## src/rtl/pong_pkg.sv

```systemverilog
// Shared Pong types: FSM state encoding and the paddle-zone deflection table.
package pong_pkg;

   typedef enum logic [2:0] {
      ST_IDLE   = 3'd0,
      ST_PLAY   = 3'd1,
      ST_PAUSED = 3'd2,
      ST_POINT  = 3'd3,
      ST_OVER   = 3'd4
   } state_t;

   // Ball velocity after striking one of the five paddle zones
   typedef struct packed {
      logic [2:0] vx;
      logic [2:0] vy;
      logic       keep_dir;   // centre zone leaves vertical direction alone
      logic       down;       // new vertical direction when not kept
   } zone_vel_t;

   localparam logic [2:0] SERVE_VX = 3'd4;

   // Outer zones deflect steeply, centre zone returns flat and fast
   function automatic zone_vel_t zone_vel(input logic [2:0] zone);
      zone_vel_t v;
      case (zone)
         3'd0:    v = '{vx: 3'd2, vy: 3'd2, keep_dir: 1'b0, down: 1'b0};
         3'd1:    v = '{vx: 3'd3, vy: 3'd1, keep_dir: 1'b0, down: 1'b0};
         3'd3:    v = '{vx: 3'd3, vy: 3'd1, keep_dir: 1'b0, down: 1'b1};
         3'd4:    v = '{vx: 3'd2, vy: 3'd2, keep_dir: 1'b0, down: 1'b1};
         default: v = '{vx: 3'd4, vy: 3'd0, keep_dir: 1'b1, down: 1'b0};
      endcase
      return v;
   endfunction

endpackage

```

## src/rtl/pong_paddle.sv

```systemverilog
// One paddle: pulse-driven vertical position, clamped inside the playfield.
module pong_paddle #(
   parameter int FRAME_H   = 480,
   parameter int PAD_H     = 80,
   parameter int PAD_SPEED = 8
) (
   input  logic        CLOCK_25,
   input  logic        reset_n,
   input  logic        en,
   input  logic        up,
   input  logic        down,
   output logic [11:0] y
);

   localparam int               Y_MAX   = FRAME_H - PAD_H - 1;
   localparam logic signed [12:0] SPD   = 13'(PAD_SPEED);
   localparam logic signed [12:0] MIN_S = 13'sd1;
   localparam logic signed [12:0] MAX_S = 13'(Y_MAX);
   localparam logic [11:0]        Y_RST = 12'((FRAME_H - PAD_H) / 2);

   logic signed [12:0] y_up;
   logic signed [12:0] y_dn;
   logic [11:0]        y_nxt;

   // One speed step per pulse; opposing pulses cancel; clamp at both edges
   always_comb begin
      y_nxt = y;
      y_up  = $signed({1'b0, y}) - SPD;
      y_dn  = $signed({1'b0, y}) + SPD;
      if (en && up && !down)
         y_nxt = (y_up < MIN_S) ? MIN_S[11:0] : y_up[11:0];
      else if (en && down && !up)
         y_nxt = (y_dn > MAX_S) ? MAX_S[11:0] : y_dn[11:0];
   end

   // Position register, centred on reset
   always_ff @(posedge CLOCK_25 or negedge reset_n) begin
      if (!reset_n) y <= Y_RST;
      else          y <= y_nxt;
   end

endmodule

```

## src/rtl/pong_game_engine.sv

```systemverilog
// Pong core: game FSM, ball physics with zoned paddle deflection, scoring and serve delay.
module pong_game_engine
   import pong_pkg::*;
#(
   parameter int FRAME_W     = 640,
   parameter int FRAME_H     = 480,
   parameter int PAD_W       = 8,
   parameter int PAD_H       = 80,
   parameter int P1_X        = 16,
   parameter int BALL_SZ     = 8,
   parameter int PAD_SPEED   = 8,
   parameter int SCORE_W     = 4,
   parameter int WIN_SCORE   = 9,
   parameter int SERVE_TICKS = 60
) (
   input  logic               CLOCK_25,
   input  logic               reset_n,
   input  logic               tick,
   input  logic               pause_req,
   input  logic               resume_req,
   input  logic               p1_up,
   input  logic               p1_down,
   input  logic               p2_up,
   input  logic               p2_down,
   output logic [11:0]        ball_x,
   output logic [11:0]        ball_y,
   output logic [11:0]        p1_y,
   output logic [11:0]        p2_y,
   output logic [SCORE_W-1:0] score_1,
   output logic [SCORE_W-1:0] score_2,
   output logic [2:0]         state,
   output logic [1:0]         winner,
   output logic               point_pulse
);

   localparam int P2_X  = FRAME_W - P1_X - PAD_W;
   localparam int SRV_W = $clog2(SERVE_TICKS + 1);

   localparam logic signed [12:0] P1_FACE = 13'(P1_X + PAD_W);
   localparam logic signed [12:0] P2_FACE = 13'(P2_X);
   localparam logic signed [12:0] P2_SNAP = 13'(P2_X - BALL_SZ);
   localparam logic signed [12:0] BALL_S  = 13'(BALL_SZ);
   localparam logic signed [12:0] Y_MIN_S = 13'sd1;
   localparam logic signed [12:0] Y_MAX_S = 13'(FRAME_H - BALL_SZ - 1);
   localparam logic [12:0]        HALF_B  = 13'(BALL_SZ / 2);
   localparam logic [12:0]        PAD_H13 = 13'(PAD_H);
   localparam logic [12:0]        ZONE_H  = 13'(PAD_H / 5);
   localparam logic [11:0]        BX0     = 12'((FRAME_W - BALL_SZ) / 2);
   localparam logic [11:0]        BY0     = 12'((FRAME_H - BALL_SZ) / 2);
   localparam logic [SCORE_W-1:0] WIN     = SCORE_W'(WIN_SCORE);
   localparam logic [SCORE_W-1:0] WIN_M1  = SCORE_W'(WIN_SCORE - 1);
   localparam logic [SRV_W-1:0]   SRV_END = SRV_W'(SERVE_TICKS - 1);

   state_t             st, st_n;
   logic [SRV_W-1:0]   srv, srv_n;
   logic [2:0]         vx, vy, vx_n, vy_n;
   logic               dir_r, dir_d, dr_n, dd_n;
   logic [11:0]        bx_n, by_n;
   logic signed [12:0] bx, by, nx, ny;
   logic [12:0]        off1, off2;
   logic               cross1, cross2, hit1, hit2;
   logic               step, miss1, miss2, pad_en, win_reached;
   zone_vel_t          zv1, zv2;

   assign state       = st;
   assign pad_en      = (st == ST_PLAY) || (st == ST_POINT);
   assign step        = (st == ST_PLAY) && tick && (!pause_req || resume_req);
   assign win_reached = (score_1 == WIN) || (score_2 == WIN);

   pong_paddle #(.FRAME_H(FRAME_H), .PAD_H(PAD_H), .PAD_SPEED(PAD_SPEED)) u_pad1 (
      .CLOCK_25(CLOCK_25), .reset_n(reset_n), .en(pad_en),
      .up(p1_up), .down(p1_down), .y(p1_y)
   );

   pong_paddle #(.FRAME_H(FRAME_H), .PAD_H(PAD_H), .PAD_SPEED(PAD_SPEED)) u_pad2 (
      .CLOCK_25(CLOCK_25), .reset_n(reset_n), .en(pad_en),
      .up(p2_up), .down(p2_down), .y(p2_y)
   );

   // Candidate step plus face-crossing and zone lookup against the current paddles
   always_comb begin
      bx     = $signed({1'b0, ball_x});
      by     = $signed({1'b0, ball_y});
      nx     = dir_r ? bx + $signed({10'd0, vx}) : bx - $signed({10'd0, vx});
      ny     = dir_d ? by + $signed({10'd0, vy}) : by - $signed({10'd0, vy});
      cross1 = !dir_r && (bx >= P1_FACE) && (nx <= P1_FACE);
      cross2 = dir_r && (bx + BALL_S <= P2_FACE) && (nx + BALL_S >= P2_FACE);
      // unsigned wrap makes a ball above the paddle land far outside [0,PAD_H)
      off1   = {1'b0, ball_y} + HALF_B - {1'b0, p1_y};
      off2   = {1'b0, ball_y} + HALF_B - {1'b0, p2_y};
      hit1   = off1 < PAD_H13;
      hit2   = off2 < PAD_H13;
      zv1    = zone_vel(3'(off1 / ZONE_H));
      zv2    = zone_vel(3'(off2 / ZONE_H));
   end

   // Ball next state: y handles walls, x handles paddles; a paddle strike owns the y direction
   always_comb begin
      bx_n  = ball_x;
      by_n  = ball_y;
      vx_n  = vx;
      vy_n  = vy;
      dr_n  = dir_r;
      dd_n  = dir_d;
      miss1 = 1'b0;
      miss2 = 1'b0;
      if (step) begin
         bx_n = nx[11:0];
         if (ny <= Y_MIN_S) begin
            by_n = Y_MIN_S[11:0];
            dd_n = 1'b1;
         end else if (ny >= Y_MAX_S) begin
            by_n = Y_MAX_S[11:0];
            dd_n = 1'b0;
         end else begin
            by_n = ny[11:0];
         end
         if (cross1) begin
            if (hit1) begin
               bx_n = P1_FACE[11:0];
               dr_n = 1'b1;
               vx_n = zv1.vx;
               vy_n = zv1.vy;
               if (!zv1.keep_dir) dd_n = zv1.down;
            end else begin
               miss1 = 1'b1;
            end
         end else if (cross2) begin
            if (hit2) begin
               bx_n = P2_SNAP[11:0];
               dr_n = 1'b0;
               vx_n = zv2.vx;
               vy_n = zv2.vy;
               if (!zv2.keep_dir) dd_n = zv2.down;
            end else begin
               miss2 = 1'b1;
            end
         end
         // recentre at once and serve toward whoever conceded
         if (miss1 || miss2) begin
            bx_n = BX0;
            by_n = BY0;
            vx_n = SERVE_VX;
            vy_n = 3'd0;
            dr_n = miss2;
         end
      end
   end

   // Ball position and velocity registers
   always_ff @(posedge CLOCK_25 or negedge reset_n) begin
      if (!reset_n) begin
         ball_x <= BX0;
         ball_y <= BY0;
         vx     <= SERVE_VX;
         vy     <= 3'd0;
         dir_r  <= 1'b1;
         dir_d  <= 1'b1;
      end else begin
         ball_x <= bx_n;
         ball_y <= by_n;
         vx     <= vx_n;
         vy     <= vy_n;
         dir_r  <= dr_n;
         dir_d  <= dd_n;
      end
   end

   // Saturating scores, winner flag (set with the winning point) and point strobe
   always_ff @(posedge CLOCK_25 or negedge reset_n) begin
      if (!reset_n) begin
         score_1     <= '0;
         score_2     <= '0;
         winner      <= 2'd0;
         point_pulse <= 1'b0;
      end else begin
         point_pulse <= miss1 | miss2;
         if (st == ST_OVER && resume_req) begin
            score_1 <= '0;
            score_2 <= '0;
            winner  <= 2'd0;
         end else begin
            if (miss2 && score_1 != WIN) begin
               score_1 <= score_1 + 1'b1;
               if (score_1 == WIN_M1) winner <= 2'd1;
            end
            if (miss1 && score_2 != WIN) begin
               score_2 <= score_2 + 1'b1;
               if (score_2 == WIN_M1) winner <= 2'd2;
            end
         end
      end
   end

   // FSM state and serve-delay counter registers
   always_ff @(posedge CLOCK_25 or negedge reset_n) begin
      if (!reset_n) begin
         st  <= ST_IDLE;
         srv <= '0;
      end else begin
         st  <= st_n;
         srv <= srv_n;
      end
   end

   // Next state: resume beats pause; a finished game beats serving
   always_comb begin
      st_n  = st;
      srv_n = '0;
      case (st)
         ST_IDLE:   if (resume_req) st_n = ST_PLAY;
         ST_PLAY: begin
            if (miss1 || miss2)              st_n = ST_POINT;
            else if (pause_req && !resume_req) st_n = ST_PAUSED;
         end
         ST_PAUSED: if (resume_req) st_n = ST_PLAY;
         ST_POINT: begin
            if (win_reached) begin
               st_n = ST_OVER;
            end else if (tick) begin
               if (srv == SRV_END) st_n = ST_PLAY;
               else                srv_n = srv + 1'b1;
            end else begin
               srv_n = srv;
            end
         end
         ST_OVER:   if (resume_req) st_n = ST_POINT;
         default:   st_n = ST_IDLE;
      endcase
   end

endmodule

```

## config.mk

```make
export PLATFORM = asap7
export DESIGN_NAME = pong_game_engine
export DESIGN_NICKNAME = d
export VERILOG_FILES = /design/src/rtl/pong_pkg.sv /design/src/rtl/pong_paddle.sv /design/src/rtl/pong_game_engine.sv
export SDC_FILE = /design/constraint.sdc
export NUM_CORES = 1
export LEC_CHECK = 0
export ABC_AREA = 1
export BUFFER_PORTS_ARGS = -buffer_cell BUFx2_ASAP7_75t_R
export CAP_MARGIN = 10
export CELL_PAD_IN_SITES_DETAIL_PLACEMENT = 0
export CELL_PAD_IN_SITES_GLOBAL_PLACEMENT = 2
export CORE_MARGIN = 1.5
export CORE_UTILIZATION = 43
export CORNER = BC
export CTS_BUF_LIST = BUFx8_ASAP7_75t_R
export CTS_CLUSTER_SIZE = 16
export DETAILED_ROUTE_END_ITERATION = 12
export PLACE_DENSITY_LB_ADDON = 0.2
export SLEW_MARGIN = 10
export SYNTH_ARGS = -nofsm -noshare
export SYNTH_HDL_FRONTEND = slang
export SYNTH_HIERARCHICAL = 1
export SYNTH_MINIMUM_KEEP_SIZE = 0
export SYNTH_SLANG_ARGS = --single-unit
export TNS_END_PERCENT = 20
```

## constraint.sdc

```tcl
# times in ps, capacitances in fF
create_clock -name CLOCK_25 -period 610 [get_ports CLOCK_25]
set_clock_uncertainty 10 [all_clocks]
set_input_delay 30.5 -clock CLOCK_25 [delete_from_list [all_inputs] [get_ports CLOCK_25]]
set_output_delay 30.5 -clock CLOCK_25 [all_outputs]
set_load 5 [all_outputs]
```

After elaboration in Yosys (flattened, before gate mapping):

Index checks and enable logic that the tools add are counted.

* flip-flop bits (word level): 76
* bits in latches: 0
* RAM bits: 0
* bits in read-only memories: 0
* input bits: 9
* output and inout bits: 62
* word-level logic and storage cells: 181
* memories kept: 0

* add/subtract/negate cells: 16
* multipliers: 0
* divide/modulo/power cells: 0
* order comparisons: 12
* equal/unequal tests: 23
* shift operators: 0
* muxes and demuxes: 73
* bitwise gates (word level): 1
* reduce and logical (&&, ||, !) cells: 42

Operators with widths (number)
* two-way mux 12 bit: 16
* one-hot mux 8 bit (4 select lines): 2
* two-way mux 3 bit: 17
* adder 12 x 4 -> 13 bit (second input constant): 3
* adder 12 x 3 -> 13 bit: 2
* > comparator 13 x 10 -> 1 bit (second input constant): 2
* < comparator 13 x 2 -> 1 bit (second input constant): 2
* < comparator 13 x 7 -> 1 bit (second input constant): 2
* two-way mux 13 bit: 2
* subtractor 12 x 3 -> 13 bit: 2
* subtractor 12 x 4 -> 13 bit (second input constant): 2
* subtractor 13 x 12 -> 13 bit: 2
* two-way mux 6 bit: 4
* two-way mux 1 bit: 22
* logical AND 1 bit: 18
* equality test 4 bit (second input constant): 4
* two-way mux 4 bit: 4
* adder 12 x 3 -> 13 bit (second input constant): 1
* adder 13 x 5 -> 13 bit (second input constant): 1
* greater-or-equal comparator 13 x 10 -> 1 bit (second input constant): 1
* greater-or-equal comparator 13 x 11 -> 1 bit (second input constant): 1
* <= comparator 13 x 11 -> 1 bit (second input constant): 1
* <= comparator 13 x 2 -> 1 bit (second input constant): 1
* <= comparator 13 x 6 -> 1 bit (second input constant): 1
* 24 further kinds: 54

Longest topological paths before layout:

Gate-level depths: netlist of the first run.

* word-level depth: 14
* gate-level depth with buffers: 23
* depth with buffers taken out: 23

Modules after synthesis:

The synthesis of the first run kept the hierarchy.

By module, submodules not included
* pong_game_engine: instances 1, cells each 696, area each 81.356 µm², sequential area each 17.817 µm²
* pong_paddle (u_pad2): instances 1, cells each 125, area each 15.659 µm², sequential area each 4.170 µm²
* pong_paddle (u_pad1): instances 1, cells each 123, area each 14.959 µm², sequential area each 4.170 µm²

Least setup slack after synthesis of the first run:

OpenSTA, ideal clock, no wires.

* kind: register to register
* start: register vx[0]
* end: register ball_y[0]
* setup time: 15.5 ps
* data arrival time: 403.9 ps
* required time: 584.5 ps
* setup slack: 180.6 ps
* stages on the path, launching flop included: 23
* buffers on the path: 1
* period minus slack after synthesis: 429.4 ps
* path through: DFFASRHQNx1 NAND2x2 INVx1 NOR2x1 INVx1 AO21x1 OA21x2 FAx1 FAx1 INVx1 NAND2x1 OAI21x1 INVx1 OAI21x1 XOR2x2 NOR2x2 NAND3x1 AOI21x1 NAND2x2 AND3x1 BUFx6f OAI21x1 OAI21x1

* longest elaborated chain between the ends: 10
* elaborated cells between the ends (all ways): 15
* those cells by class: add/sub: 3; order compare: 2; mux: 7; reduce/logical: 3

RTL lines
* start, declared: RTL line pong_game_engine.sv:56 `logic [2:0] vx, vy, vx_n, vy_n;`
* start signal, assigned: RTL line pong_game_engine.sv:162 `vx <= vx_n;`
* subtractor 12 x 3 -> 13 bit or adder 12 x 3 -> 13 bit (tied branches): RTL line pong_game_engine.sv:84 `nx = dir_r ? bx + $signed({10'd0, vx}) : bx - $signed({10'd0, vx});`
* two-way mux 13 bit (*): RTL line pong_game_engine.sv:84
* adder 13 x 5 -> 13 bit: RTL line pong_game_engine.sv:87 `cross2 = dir_r && (bx + BALL_S <= P2_FACE) && (nx + BALL_S >= P2_FACE);`
* greater-or-equal comparator 13 x 11 -> 1 bit: RTL line pong_game_engine.sv:87
* logical AND 1 bit: RTL line pong_game_engine.sv:87
* two-way mux 1 bit: RTL line pong_game_engine.sv:128 `end else if (cross2) begin`
* two-way mux 1 bit: RTL line pong_game_engine.sv:118 `if (cross1) begin`
* two-way mux 1 bit: RTL line pong_game_engine.sv:107 `if (step) begin`
* logical OR 1 bit (*): RTL line pong_game_engine.sv:140 `if (miss1 || miss2) begin`
* two-way mux 12 bit (*): RTL line pong_game_engine.sv:140
* end signal, assigned: RTL line pong_game_engine.sv:161 `ball_y <= by_n;`
* end, declared: RTL line pong_game_engine.sv:26 `output logic [11:0] ball_y,`

Every way passes the cells marked *; elsewhere a longest branch is shown, timed or not. The select of a mux whose other input is x is not followed.
A chain may end at the register's enable or synchronous reset.

Worst setup path in the final report of the first run:

Ends and elaborated chain as after synthesis.

==> results of run 1 <==
[cells by family (layout without fill, tap and decap cells)]
family                   count (synthesis)  in the layout  share of synthesized area, %
AND/OR/NAND/NOR                        368            368                          33.1
AO/OA/AOI/OAI                          221            221                          22.0
buffers and inverters                  200            251                          9.54
XOR/XNOR                                74             74                          10.6
flip-flops                              69             69                          23.4
adder cells (fa/ha/maj)                  8              8                          1.20
other                                    4             72                         0.156
[critical path: cells and delay by family (launching register included)]
family	cells	cell delay [ps]
adders and majority gates	2	67
AOI/OAI and AO/OA	7	108
buffers and inverters	4	53
xor gates and xnor gates	1	31
DFF	1	60
and+or+nand+nor	7	125
[registers in the layout, summed over array words and instances, names as in the netlist]
signal       flops
u_pad2/y        11
dir_d            1
score_1          4
dir_r            1
state            3
ball_y           9
point_pulse      1
u_pad1/y        11
vx               3
vy               1
score_2          4
winner           2
ball_x          12
srv              6
[per-layer routing]
layer / routed length (um) / part of all wire (%)
M7: 0 / 0
M6: 0 / 0
M5: 42 / 1.8
M4: 120 / 5.2
M3: 1200 / 52
M2: 958 / 41
[synth_stat cells, drive strengths merged, types with 6 or more instances]
cell type / count
NAND3: 22
AOI21: 54
OAI21: 71
XNOR2: 6
OR2: 6
DFFASRHQN: 69
OA21: 24
XOR2: 68
NOR2: 119
INV: 167
NOR3: 10
AO21: 47
BUF: 33
NAND2: 122
AOI22: 10
AND3: 34
AO22: 6
AND2: 38
[final timing paths]
check | from | endpoint | slack [ps] | cells past startpoint
setup reg to reg | vx[0] | ball_y[0] | 137 | 21
hold / removal | reset_n | score_2[3] | -1 | 1
hold reg to reg | ball_x[2] | ball_x[2] | 32 | 1
setup / recovery | vx[0] | ball_y[0] | 137 | 21
min in group CLOCK_25 | resume_req | state[0] | 9 | 4
max in group asynchronous | reset_n | ball_y[5] | 465 | 2
[layout make-up]
type / instances / area (um^2) / area share, %
Clock buffer: 10 / 1.75 / 1.43
Clock inverter: 5 / 0.423 / 0.345
Inverter: 167 / 7.49 / 6.12
Multi-Input combinational cell: 671 / 75.0 / 61.2
Sequential cell: 69 / 26.2 / 21.4
Tap cell: 118 / 3.44 / 2.81
Tie cell: 72 / 3.15 / 2.57
Timing Repair Buffer: 69 / 5.04 / 4.12
[power by group]
group	internal (mW)	switching (mW)
sequential	0.199	0.0824
clock	0.0788	0.0707
combinational	0.533	0.781
total	0.811	0.935
[per-stage QoR]
step / setup slack [ps] / power, mW / instance area [um^2] / std cells
6_report: 137 / 1.75 / 122 / 1181
5_1_grt: 119 / 1.83 / 122 / 1181
4_1_cts: 138 / 1.76 / 122 / 1181
3_5_place_dp: 139 / 1.61 / 120 / 1165
3_3_place_gp: 146 / 1.61 / 120 / 1165
2_1_floorplan: 181 / 1.48 / 115 / 1012
[repair_timing]
action	CTS	global route
hold endpoints to repair	1	0
hold buffers	1	0
setup endpoints to repair	0	0
==> results.yml, run 1 <==
status:
  outcome: "complete, but fails checks"
  violations: "negative hold slack"
placement:
  dp_hpwl_mm: 1.92
  portBuffers: 67
  place_congestion: 0.561
timing:
  max_freq_mhz: 2120
  hold_viol_final: 2
  post-route-period-util_pct: 77.5
  min_period_ps: 473
  drv_slew: 0
  max-slew-margin-rel_pct: 44.2
  hold_ws_ps: -1.15
  setup_viol: 0
  finalSetupTns_ps: 0
  worst_pin_slew_ps: 179
  rsz0062_at_grt: "false"
critical_path:
  crit_chain: "NAND2x2 > INVx1 > NOR2x1 > INVx1 > AO21x1 > OA21x2 > FAx1 > FAx1 > INVx1 > NAND2x1 > OAI21x1 > INVx1 > OAI21x1 > XOR2x2 > NOR2x2 > NAND3x1 > AOI21x1 > NAND2x2 > AND3x1 > OAI21x1 > OAI21x1"
  slowest_stage: "DFFASRHQNx1"
  critical_path_class: "reg -> reg"
  crit_required_ps: 626
  worst_ep_arrival_time_ps: 489
  startpoint_type: "flip-flop"
  crit_path_end_kind: "flip-flop"
  crit_fanout: 7
  cp_slowest_stage_delay_ps: 60
synth:
  synth_async_sr_flop_share_pct: 100
  ys_types: 41
  yosys.area.top_type_share_pct: 23.4
  yosysTopAreaCell: "DFFASRHQNx1"
  yosys_warnings: 34
  synth_ff_type: "DFFASRHQNx1"
  synth_seq_cells: 69
  synth_area_um2: 112
  syn_area_per_cell_um2: 0.119
  synth.area.top_cells: "DFFASRHQNx1 (23%), XOR2x2 (9.5%), NOR2x1 (8.3%)"
  yosysSeqAreaShare_pct: 23.4
  synth_cells: 944
final_layout:
  n_antenna_cell: 0
  final_cell_mix: "INVx1 (154), NOR2x1 (106), NAND2x1 (101)"
  final_common_cell: "INVx1"
  layout.nets: 1072
  fill_cells: 1526
  drive_above_1_share_pct: 26.2
  fin_util_pct: 47.8
  areaGrowthSynthToFinish_pct: 9.32
routing:
  via_per_inst: 6.58
  drt-initial-drc-count: 154
  num_vias: 7767
  drt-pass1-iter-count: 3
  wl_per_cell_um: 1.97
  antenna_left: 0
  routed_wirelength_mm: 2.33
  drcViolationCount: 0
global_route:
  use_m3_pct: 16.8
  use_m2_pct: 18.0
  grt_pass1_vias: 7281
  grt_max_degree: 38
  grtUsagem4_pct: 2.00
  top_usage_layer: "M2"
  overflow: 0
  grt_pass1_wl_mm: 3.78
  track_usage_pct: 7.92
job:
  drv_cap: 0
clock_tree:
  numCtsBuffers: 9
  cts.sinks: 69
  clk_pin_slew_ps: 13
  postCtsResizedCells: 0
  clock_latency_ps: 42
  clock_path_buffers: 2
  htree_levels: 3
  cts-root-buf: "BUFx8"
  cts_tree: "built"
  postCtsSetupBuffers: 0
power:
  p_leak_nw: 74.2
  power_density_mw_per_mm2: 14300
  ir_drop_v: 0.00457
floorplanning:
  die_h_um: 19.1
  coreArea_um2: 256
  start_util_pct: 43.7
  die_area_um2: 366
  die-width_um: 19.1
  num_rows: 59
  io_pins: 71
min_path:
  min_path_type: "in -> async"
No activity file was read; power rests on OpenSTA's default activity.
==> run 2, diff against run 1 <==
--- a/config.mk
+++ b/config.mk
@@ -11,7 +11,7 @@
 export CELL_PAD_IN_SITES_DETAIL_PLACEMENT = 0
 export CELL_PAD_IN_SITES_GLOBAL_PLACEMENT = 2
 export CORE_MARGIN = 1.5
-export CORE_UTILIZATION = 43
+export CORE_UTILIZATION = 40
 export CORNER = BC
 export CTS_BUF_LIST = BUFx8_ASAP7_75t_R
 export CTS_CLUSTER_SIZE = 16
==> constraint.sdc (replaced) <==
# times in ps, capacitances in fF
create_clock -name CLOCK_25 -period 465 [get_ports CLOCK_25]
set_clock_uncertainty 10 [all_clocks]
set_input_delay 23.25 -clock CLOCK_25 [delete_from_list [all_inputs] [get_ports CLOCK_25]]
set_output_delay 23.25 -clock CLOCK_25 [all_outputs]
set_load 5 [all_outputs]
==> run 2 against run 1 <==
The run still ends with negative hold slack unresolved. Clock power increased by 39%. Core utilization decreased by 2.6 points. Sequential share of layout area decreased by 0.29 points. Critical path type unchanged.
==> results.yml, run 2 (same netlist as run 1, synthesis figures left out) <==
status:
  outcome: "complete, but fails checks"
  violations: "negative hold slack"
final_layout:
  largest_register_ffs: 12
  regMostFlops: "ball_x"
  largestRegisters: "ball_x: 12 flops, u_pad1/y: 11 flops, u_pad2/y: 11 flops"
  areaGrowthSynthToFinish_pct: 10.8
  final_cell_mix: "INVx1 (154), NOR2x1 (106), NAND2x1 (101)"
  fin_util_pct: 45.1
  layout.nets: 1086
  final_common_cell: "INVx1"
  fill_cells: 1576
  drive_above_1_share_pct: 27.4
  n_antenna_cell: 0
routing:
  m4WireLength_um: 137
  wl_m2_mm: 1.02
  drt-initial-drc-count: 109
  wl_per_cell_um: 2.00
  drt-pass1-iter-count: 4
  wl_m3_mm: 1.20
  drcViolationCount: 0
  antenna_left: 0
  routed_wirelength_mm: 2.40
  via_per_inst: 6.50
  num_vias: 7794
min_path:
  min_path_type: "in -> async"
global_route:
  grt_pass1_wl_mm: 3.82
  overflow: 0
  grt_pass1_vias: 7375
  grt_max_degree: 42
  track_usage_pct: 7.56
placement:
  dp_slack_ps: 17.6
  place_congestion: 0.559
  portBuffers: 67
  dp_hpwl_mm: 1.97
power:
  ir_drop_v: 0.00550
  p_leak_nw: 75.8
  power_density_mw_per_mm2: 18600
  finalPower_mw: 2.31
critical_path:
  rrSetupSlack_ps: 19
  worst_ep_arrival_time_ps: 465
  reg2reg_depth: 23
  crit_path_end_kind: "flip-flop"
  startpoint_type: "flip-flop"
  crit_required_ps: 484
  crit_fanout: 11
  critical_path_class: "reg -> reg"
  r2r_end: "score_2[1]"
  r2r_start: "vx[1]"
floorplanning:
  start_util_pct: 40.7
  die_h_um: 19.7
  num_rows: 61
  die_area_um2: 389
  io_pins: 71
  coreArea_um2: 275
  die-width_um: 19.7
timing:
  setup_viol: 0
  rsz0062_at_grt: "true"
  finalSetupTns_ps: 0
  worst_pin_slew_ps: 135
  max_freq_mhz: 2240
  drv_slew: 0
  hold_ws_ps: -0.947
  hold_viol_final: 6
  post-route-period-util_pct: 95.9
  max-slew-margin-rel_pct: 57.7
  min_period_ps: 446
  final.setup.worst_slack_ps: 18.9
clock_tree:
  numCtsBuffers: 9
  clock_latency_ps: 42
  cts-root-buf: "BUFx8"
  cts.sinks: 69
  postCtsSetupBuffers: 0
  htree_levels: 3
  clk_pin_slew_ps: 15
  clock_path_buffers: 2
  cts_tree: "built"
job:
  drv_cap: 0
==> run 2: cell types whose count changed in the layout (fill, tap and decap cells not counted), sizes merged <==
cell,delta
BUF,+13
CKINVDC,+1
INV,+1
==> run 2: how the worst max path moves through the flow <==
stage | start | endpoint | cells past startpoint
floorplan | vx[0] | ball_y[0] | 22
global placement | vx[1] | ball_y[0] | 21
detailed placement | vx[1] | score_2[3] | 23
CTS | vx[1] | ball_y[0] | 21
global route | vx[1] | score_2[3] | 23
finish | vx[1] | score_2[1] | 23
==> run 2: critical path: stages (launching register included) <==
cell and delay (ps):
DFFASRHQNx1 51, NAND2x2 18, INVx1 12, NOR2x1 9
INVx1 6, AO21x1 15, OA21x2 14, FAx1 32
FAx1 32, INVx1 24, NAND2x1 10, OAI21x1 15
INVx1 10, OAI21x1 12, XOR2x2 31, NOR2x2 11
NAND2x1 10, OAI21x1 11, NAND2x2 25, NOR2x2 19
NAND2x2 16, NAND2x2 13, NOR2x1 9, AO21x1 12
==> run 2: per-stage QoR <==
| step | std cells | hold slack [ps] | cell area (um^2) |
|---|---|---|---|
| final | 1200 | -0.947 | 124 |
| after global routing | 1200 | 1.19 | 124 |
| after CTS | 1200 | 0.212 | 124 |
| after detailed placement | 1179 | 31.2 | 121 |
| after global placement | 1179 | 31.3 | 121 |
| after floorplan | 1012 | -12.5 | 115 |
==> run 2: layer usage <==
metal	global-route usage, %	part of all wire, %	vias to the layer above
M1	-	-	3156
M2	17.7	43	4349
M3	15.7	50	248
M4	1.89	5.7	41
M5	1.40	1.9	0
M6	0	0	0
M7	0	0	-
==> run 2: timing repair <==
action                                 4_1_cts  5_1_grt
resized for setup                            0        1
setup endpoints to repair                    0        3
endpoints found under the hold margin       26        0
hold buffers                                 5        0
==> run 2: where the power goes <==
| part | switching (mW) | internal, mW |
|---|---|---|
| sequential | 0.105 | 0.261 |
| clock | 0.108 | 0.0992 |
| combinational | 1.03 | 0.705 |
==> run 2: final cells by class <==
type	instances	area [um^2]	share of cell area (%)
clock buffer	9	1.57	1.27
clock inverter	7	0.904	0.729
inverter	167	7.49	6.04
multi-input combinational	671	75.0	60.4
sequential	69	26.2	21.1
tap	122	3.56	2.87
tie	72	3.15	2.54
timing repair buffer	83	6.27	5.05
==> run 3, diff against run 2 <==
--- a/config.mk
+++ b/config.mk
@@ -16,6 +16,7 @@
 export CTS_BUF_LIST = BUFx8_ASAP7_75t_R
 export CTS_CLUSTER_SIZE = 16
 export DETAILED_ROUTE_END_ITERATION = 12
+export GPL_TIMING_DRIVEN = 0
 export PLACE_DENSITY_LB_ADDON = 0.2
 export SLEW_MARGIN = 10
 export SYNTH_ARGS = -nofsm -noshare
==> run 3 against run 2 <==
The flow now finishes without violations. Non-clock buffer count rose by 36. Total power up 1.6%. Clock power hardly changed. Cell count grew 3.0%. Flip-flop and latch count is the same. Core utilization grew 1.4 points. Sequential share of layout area decreased by 0.64 points. Final area is 3.1% higher. Wire length fell by 0.17%. Fmax shrank 0.55%. Setup slack got worse by 2.5 ps. Sequential power is 9.6% lower. Largest cell class unchanged. Largest power group unchanged.
==> results.yml, run 3 (same netlist as run 1, synthesis figures left out) <==
status:
  outcome: "complete, no violations"
final_layout:
  ff_latch_area_um2: 26.2
  n_antenna_cell: 0
  multi_input_area_um2: 75.0
  fin_area_um2: 128
  fin_util_pct: 46.6
  final_cells: 1236
  layout.nets: 1122
  fill_cells: 1578
  final_common_cell: "INVx1"
  drive_above_1_share_pct: 29.6
  final_cell_mix: "INVx1 (154), NOR2x1 (106), NAND2x1 (101)"
  regMostFlops: "ball_x"
  areaGrowthSynthToFinish_pct: 14.3
  largest_register_ffs: 12
  largestRegisters: "ball_x: 12 flops, u_pad1/y: 11 flops, u_pad2/y: 11 flops"
job:
  drv_cap: 0
timing:
  max-slew-margin-rel_pct: 76.5
  setup_viol: 0
  max_freq_mhz: 2230
  hold_ws_ps: 5.59
  drv_slew: 0
  hold_viol_final: 0
  final.setup.worst_slack_ps: 16.4
  min_period_ps: 449
  rsz0062_at_grt: "true"
  worst_pin_slew_ps: 75.1
  post-route-period-util_pct: 96.5
global_route:
  overflow: 0
  grt_pass1_vias: 7241
  grt_pass1_wl_mm: 3.75
  track_usage_pct: 7.50
  grt_max_degree: 70
floorplanning:
  die-width_um: 19.7
  io_pins: 71
  die_area_um2: 389
  die_h_um: 19.7
  coreArea_um2: 275
  start_util_pct: 40.7
  num_rows: 61
routing:
  m4WireLength_um: 153
  routed_wirelength_mm: 2.39
  wl_m2_mm: 1.06
  antenna_left: 0
  num_vias: 8012
  via_per_inst: 6.48
  drcViolationCount: 0
  drt-pass1-iter-count: 4
  drt-initial-drc-count: 139
  wl_m3_mm: 1.14
  wl_per_cell_um: 1.94
clock_tree:
  clock_latency_ps: 43
  clock_path_buffers: 2
  cts-root-buf: "BUFx8"
  cts_tree: "built"
  cts.sinks: 69
  htree_levels: 3
  numCtsBuffers: 9
  clk_pin_slew_ps: 14
critical_path:
  rrSetupSlack_ps: 16
  crit_fanout: 10
  r2r_start: "vx[0]"
  critical_path_class: "reg -> reg"
  crit_required_ps: 485
  startpoint: "vx[0]"
  reg2reg_depth: 20
  crit_path_end_kind: "flip-flop"
  r2r_end: "dir_d"
  startpoint_type: "flip-flop"
  endpoint: "dir_d"
  worst_ep_arrival_time_ps: 469
placement:
  dp_hpwl_mm: 1.93
  portBuffers: 66
  place_inst: 1200
  placed_cell_area_um2: 123
  place_congestion: 0.552
  dp_slack_ps: -8.29
power:
  p_leak_nw: 80.1
  ir_drop_v: 0.00576
  power_density_mw_per_mm2: 18400
min_path:
  min_path_type: "in -> reg"
  whs_path_depth: 4
run 3: cell types whose count changed in the layout (fill, tap and decap cells not counted), sizes merged:
cell,change
INV,-1
BUF,+37
run 3: worst max-delay path: stages (launching register included):
cell and delay (ps):
DFFASRHQNx1 57, BUFx3 22, AO21x1 26, BUFx3 28
AO21x1 19, OA21x2 15, FAx1 25, INVx1 18
FAx1 27, MAJx2 24, NAND2x1 7, NAND2x1 11
AO21x1 22, XNOR2x2 28, NOR3x1 11, NAND2x1 13
AND3x1 25, NOR2x1 11, AOI21x1 12, NOR2x1 10
OAI21x1 9
run 3: final cells by class:
cell class | instances | area share [%]
Buffer | 33 | 2.51
Clock buffer | 10 | 1.37
Clock inverter | 6 | 0.593
Inverter | 167 | 5.86
Multi-Input combinational cell | 671 | 58.6
Sequential cell | 69 | 20.4
Tap cell | 122 | 2.78
Tie cell | 72 | 2.46
Timing Repair Buffer | 86 | 5.41
run 3: how the worst min path moves through the flow:
stage,from,endpoint
after CTS,p2_down,u_pad2/y[1]
after detailed placement,ball_x[2],ball_x[2]
final,p2_down,u_pad2/y[1]
after global placement,u_pad1/y[0],u_pad1/y[0]
after global routing,p2_down,u_pad2/y[1]
after floorplan,reset_n,ball_x[2]
run 3: power breakdown:
group	internal (mW)	switching (mW)	total [mW]
registers	0.261	0.0704	0.331
clock network	0.106	0.101	0.207
logic	0.737	1.07	1.81
run 3: timing repair:
item	in CTS	in global routing
gates resized for setup	0	1
pin swaps	2	2
gates cloned	0	0
hold buffers	3	4
hold endpoints to repair	3	13
endpoints found under the setup margin	5	15
setup buffers	2	9
run 3: routing by layer:
metal / vias to the layer above / global-route usage [%] / part of all wire, %
M4: 43 / 2.17 / 6.4
M3: 271 / 14.6 / 48
M6: 0 / 0 / 0
M5: 0 / 1.36 / 1.8
M1: 3229 / - / -
M7: - / 0 / 0
M2: 4469 / 18.5 / 44
run 3: stage by stage:
stage	total power [mW]	setup TNS [ps]
2_1_floorplan	1.94	0
3_3_place_gp	2.15	-8.97
3_5_place_dp	2.16	-8.29
4_1_cts	2.36	0
5_1_grt	2.45	-0.540
6_report	2.35	0
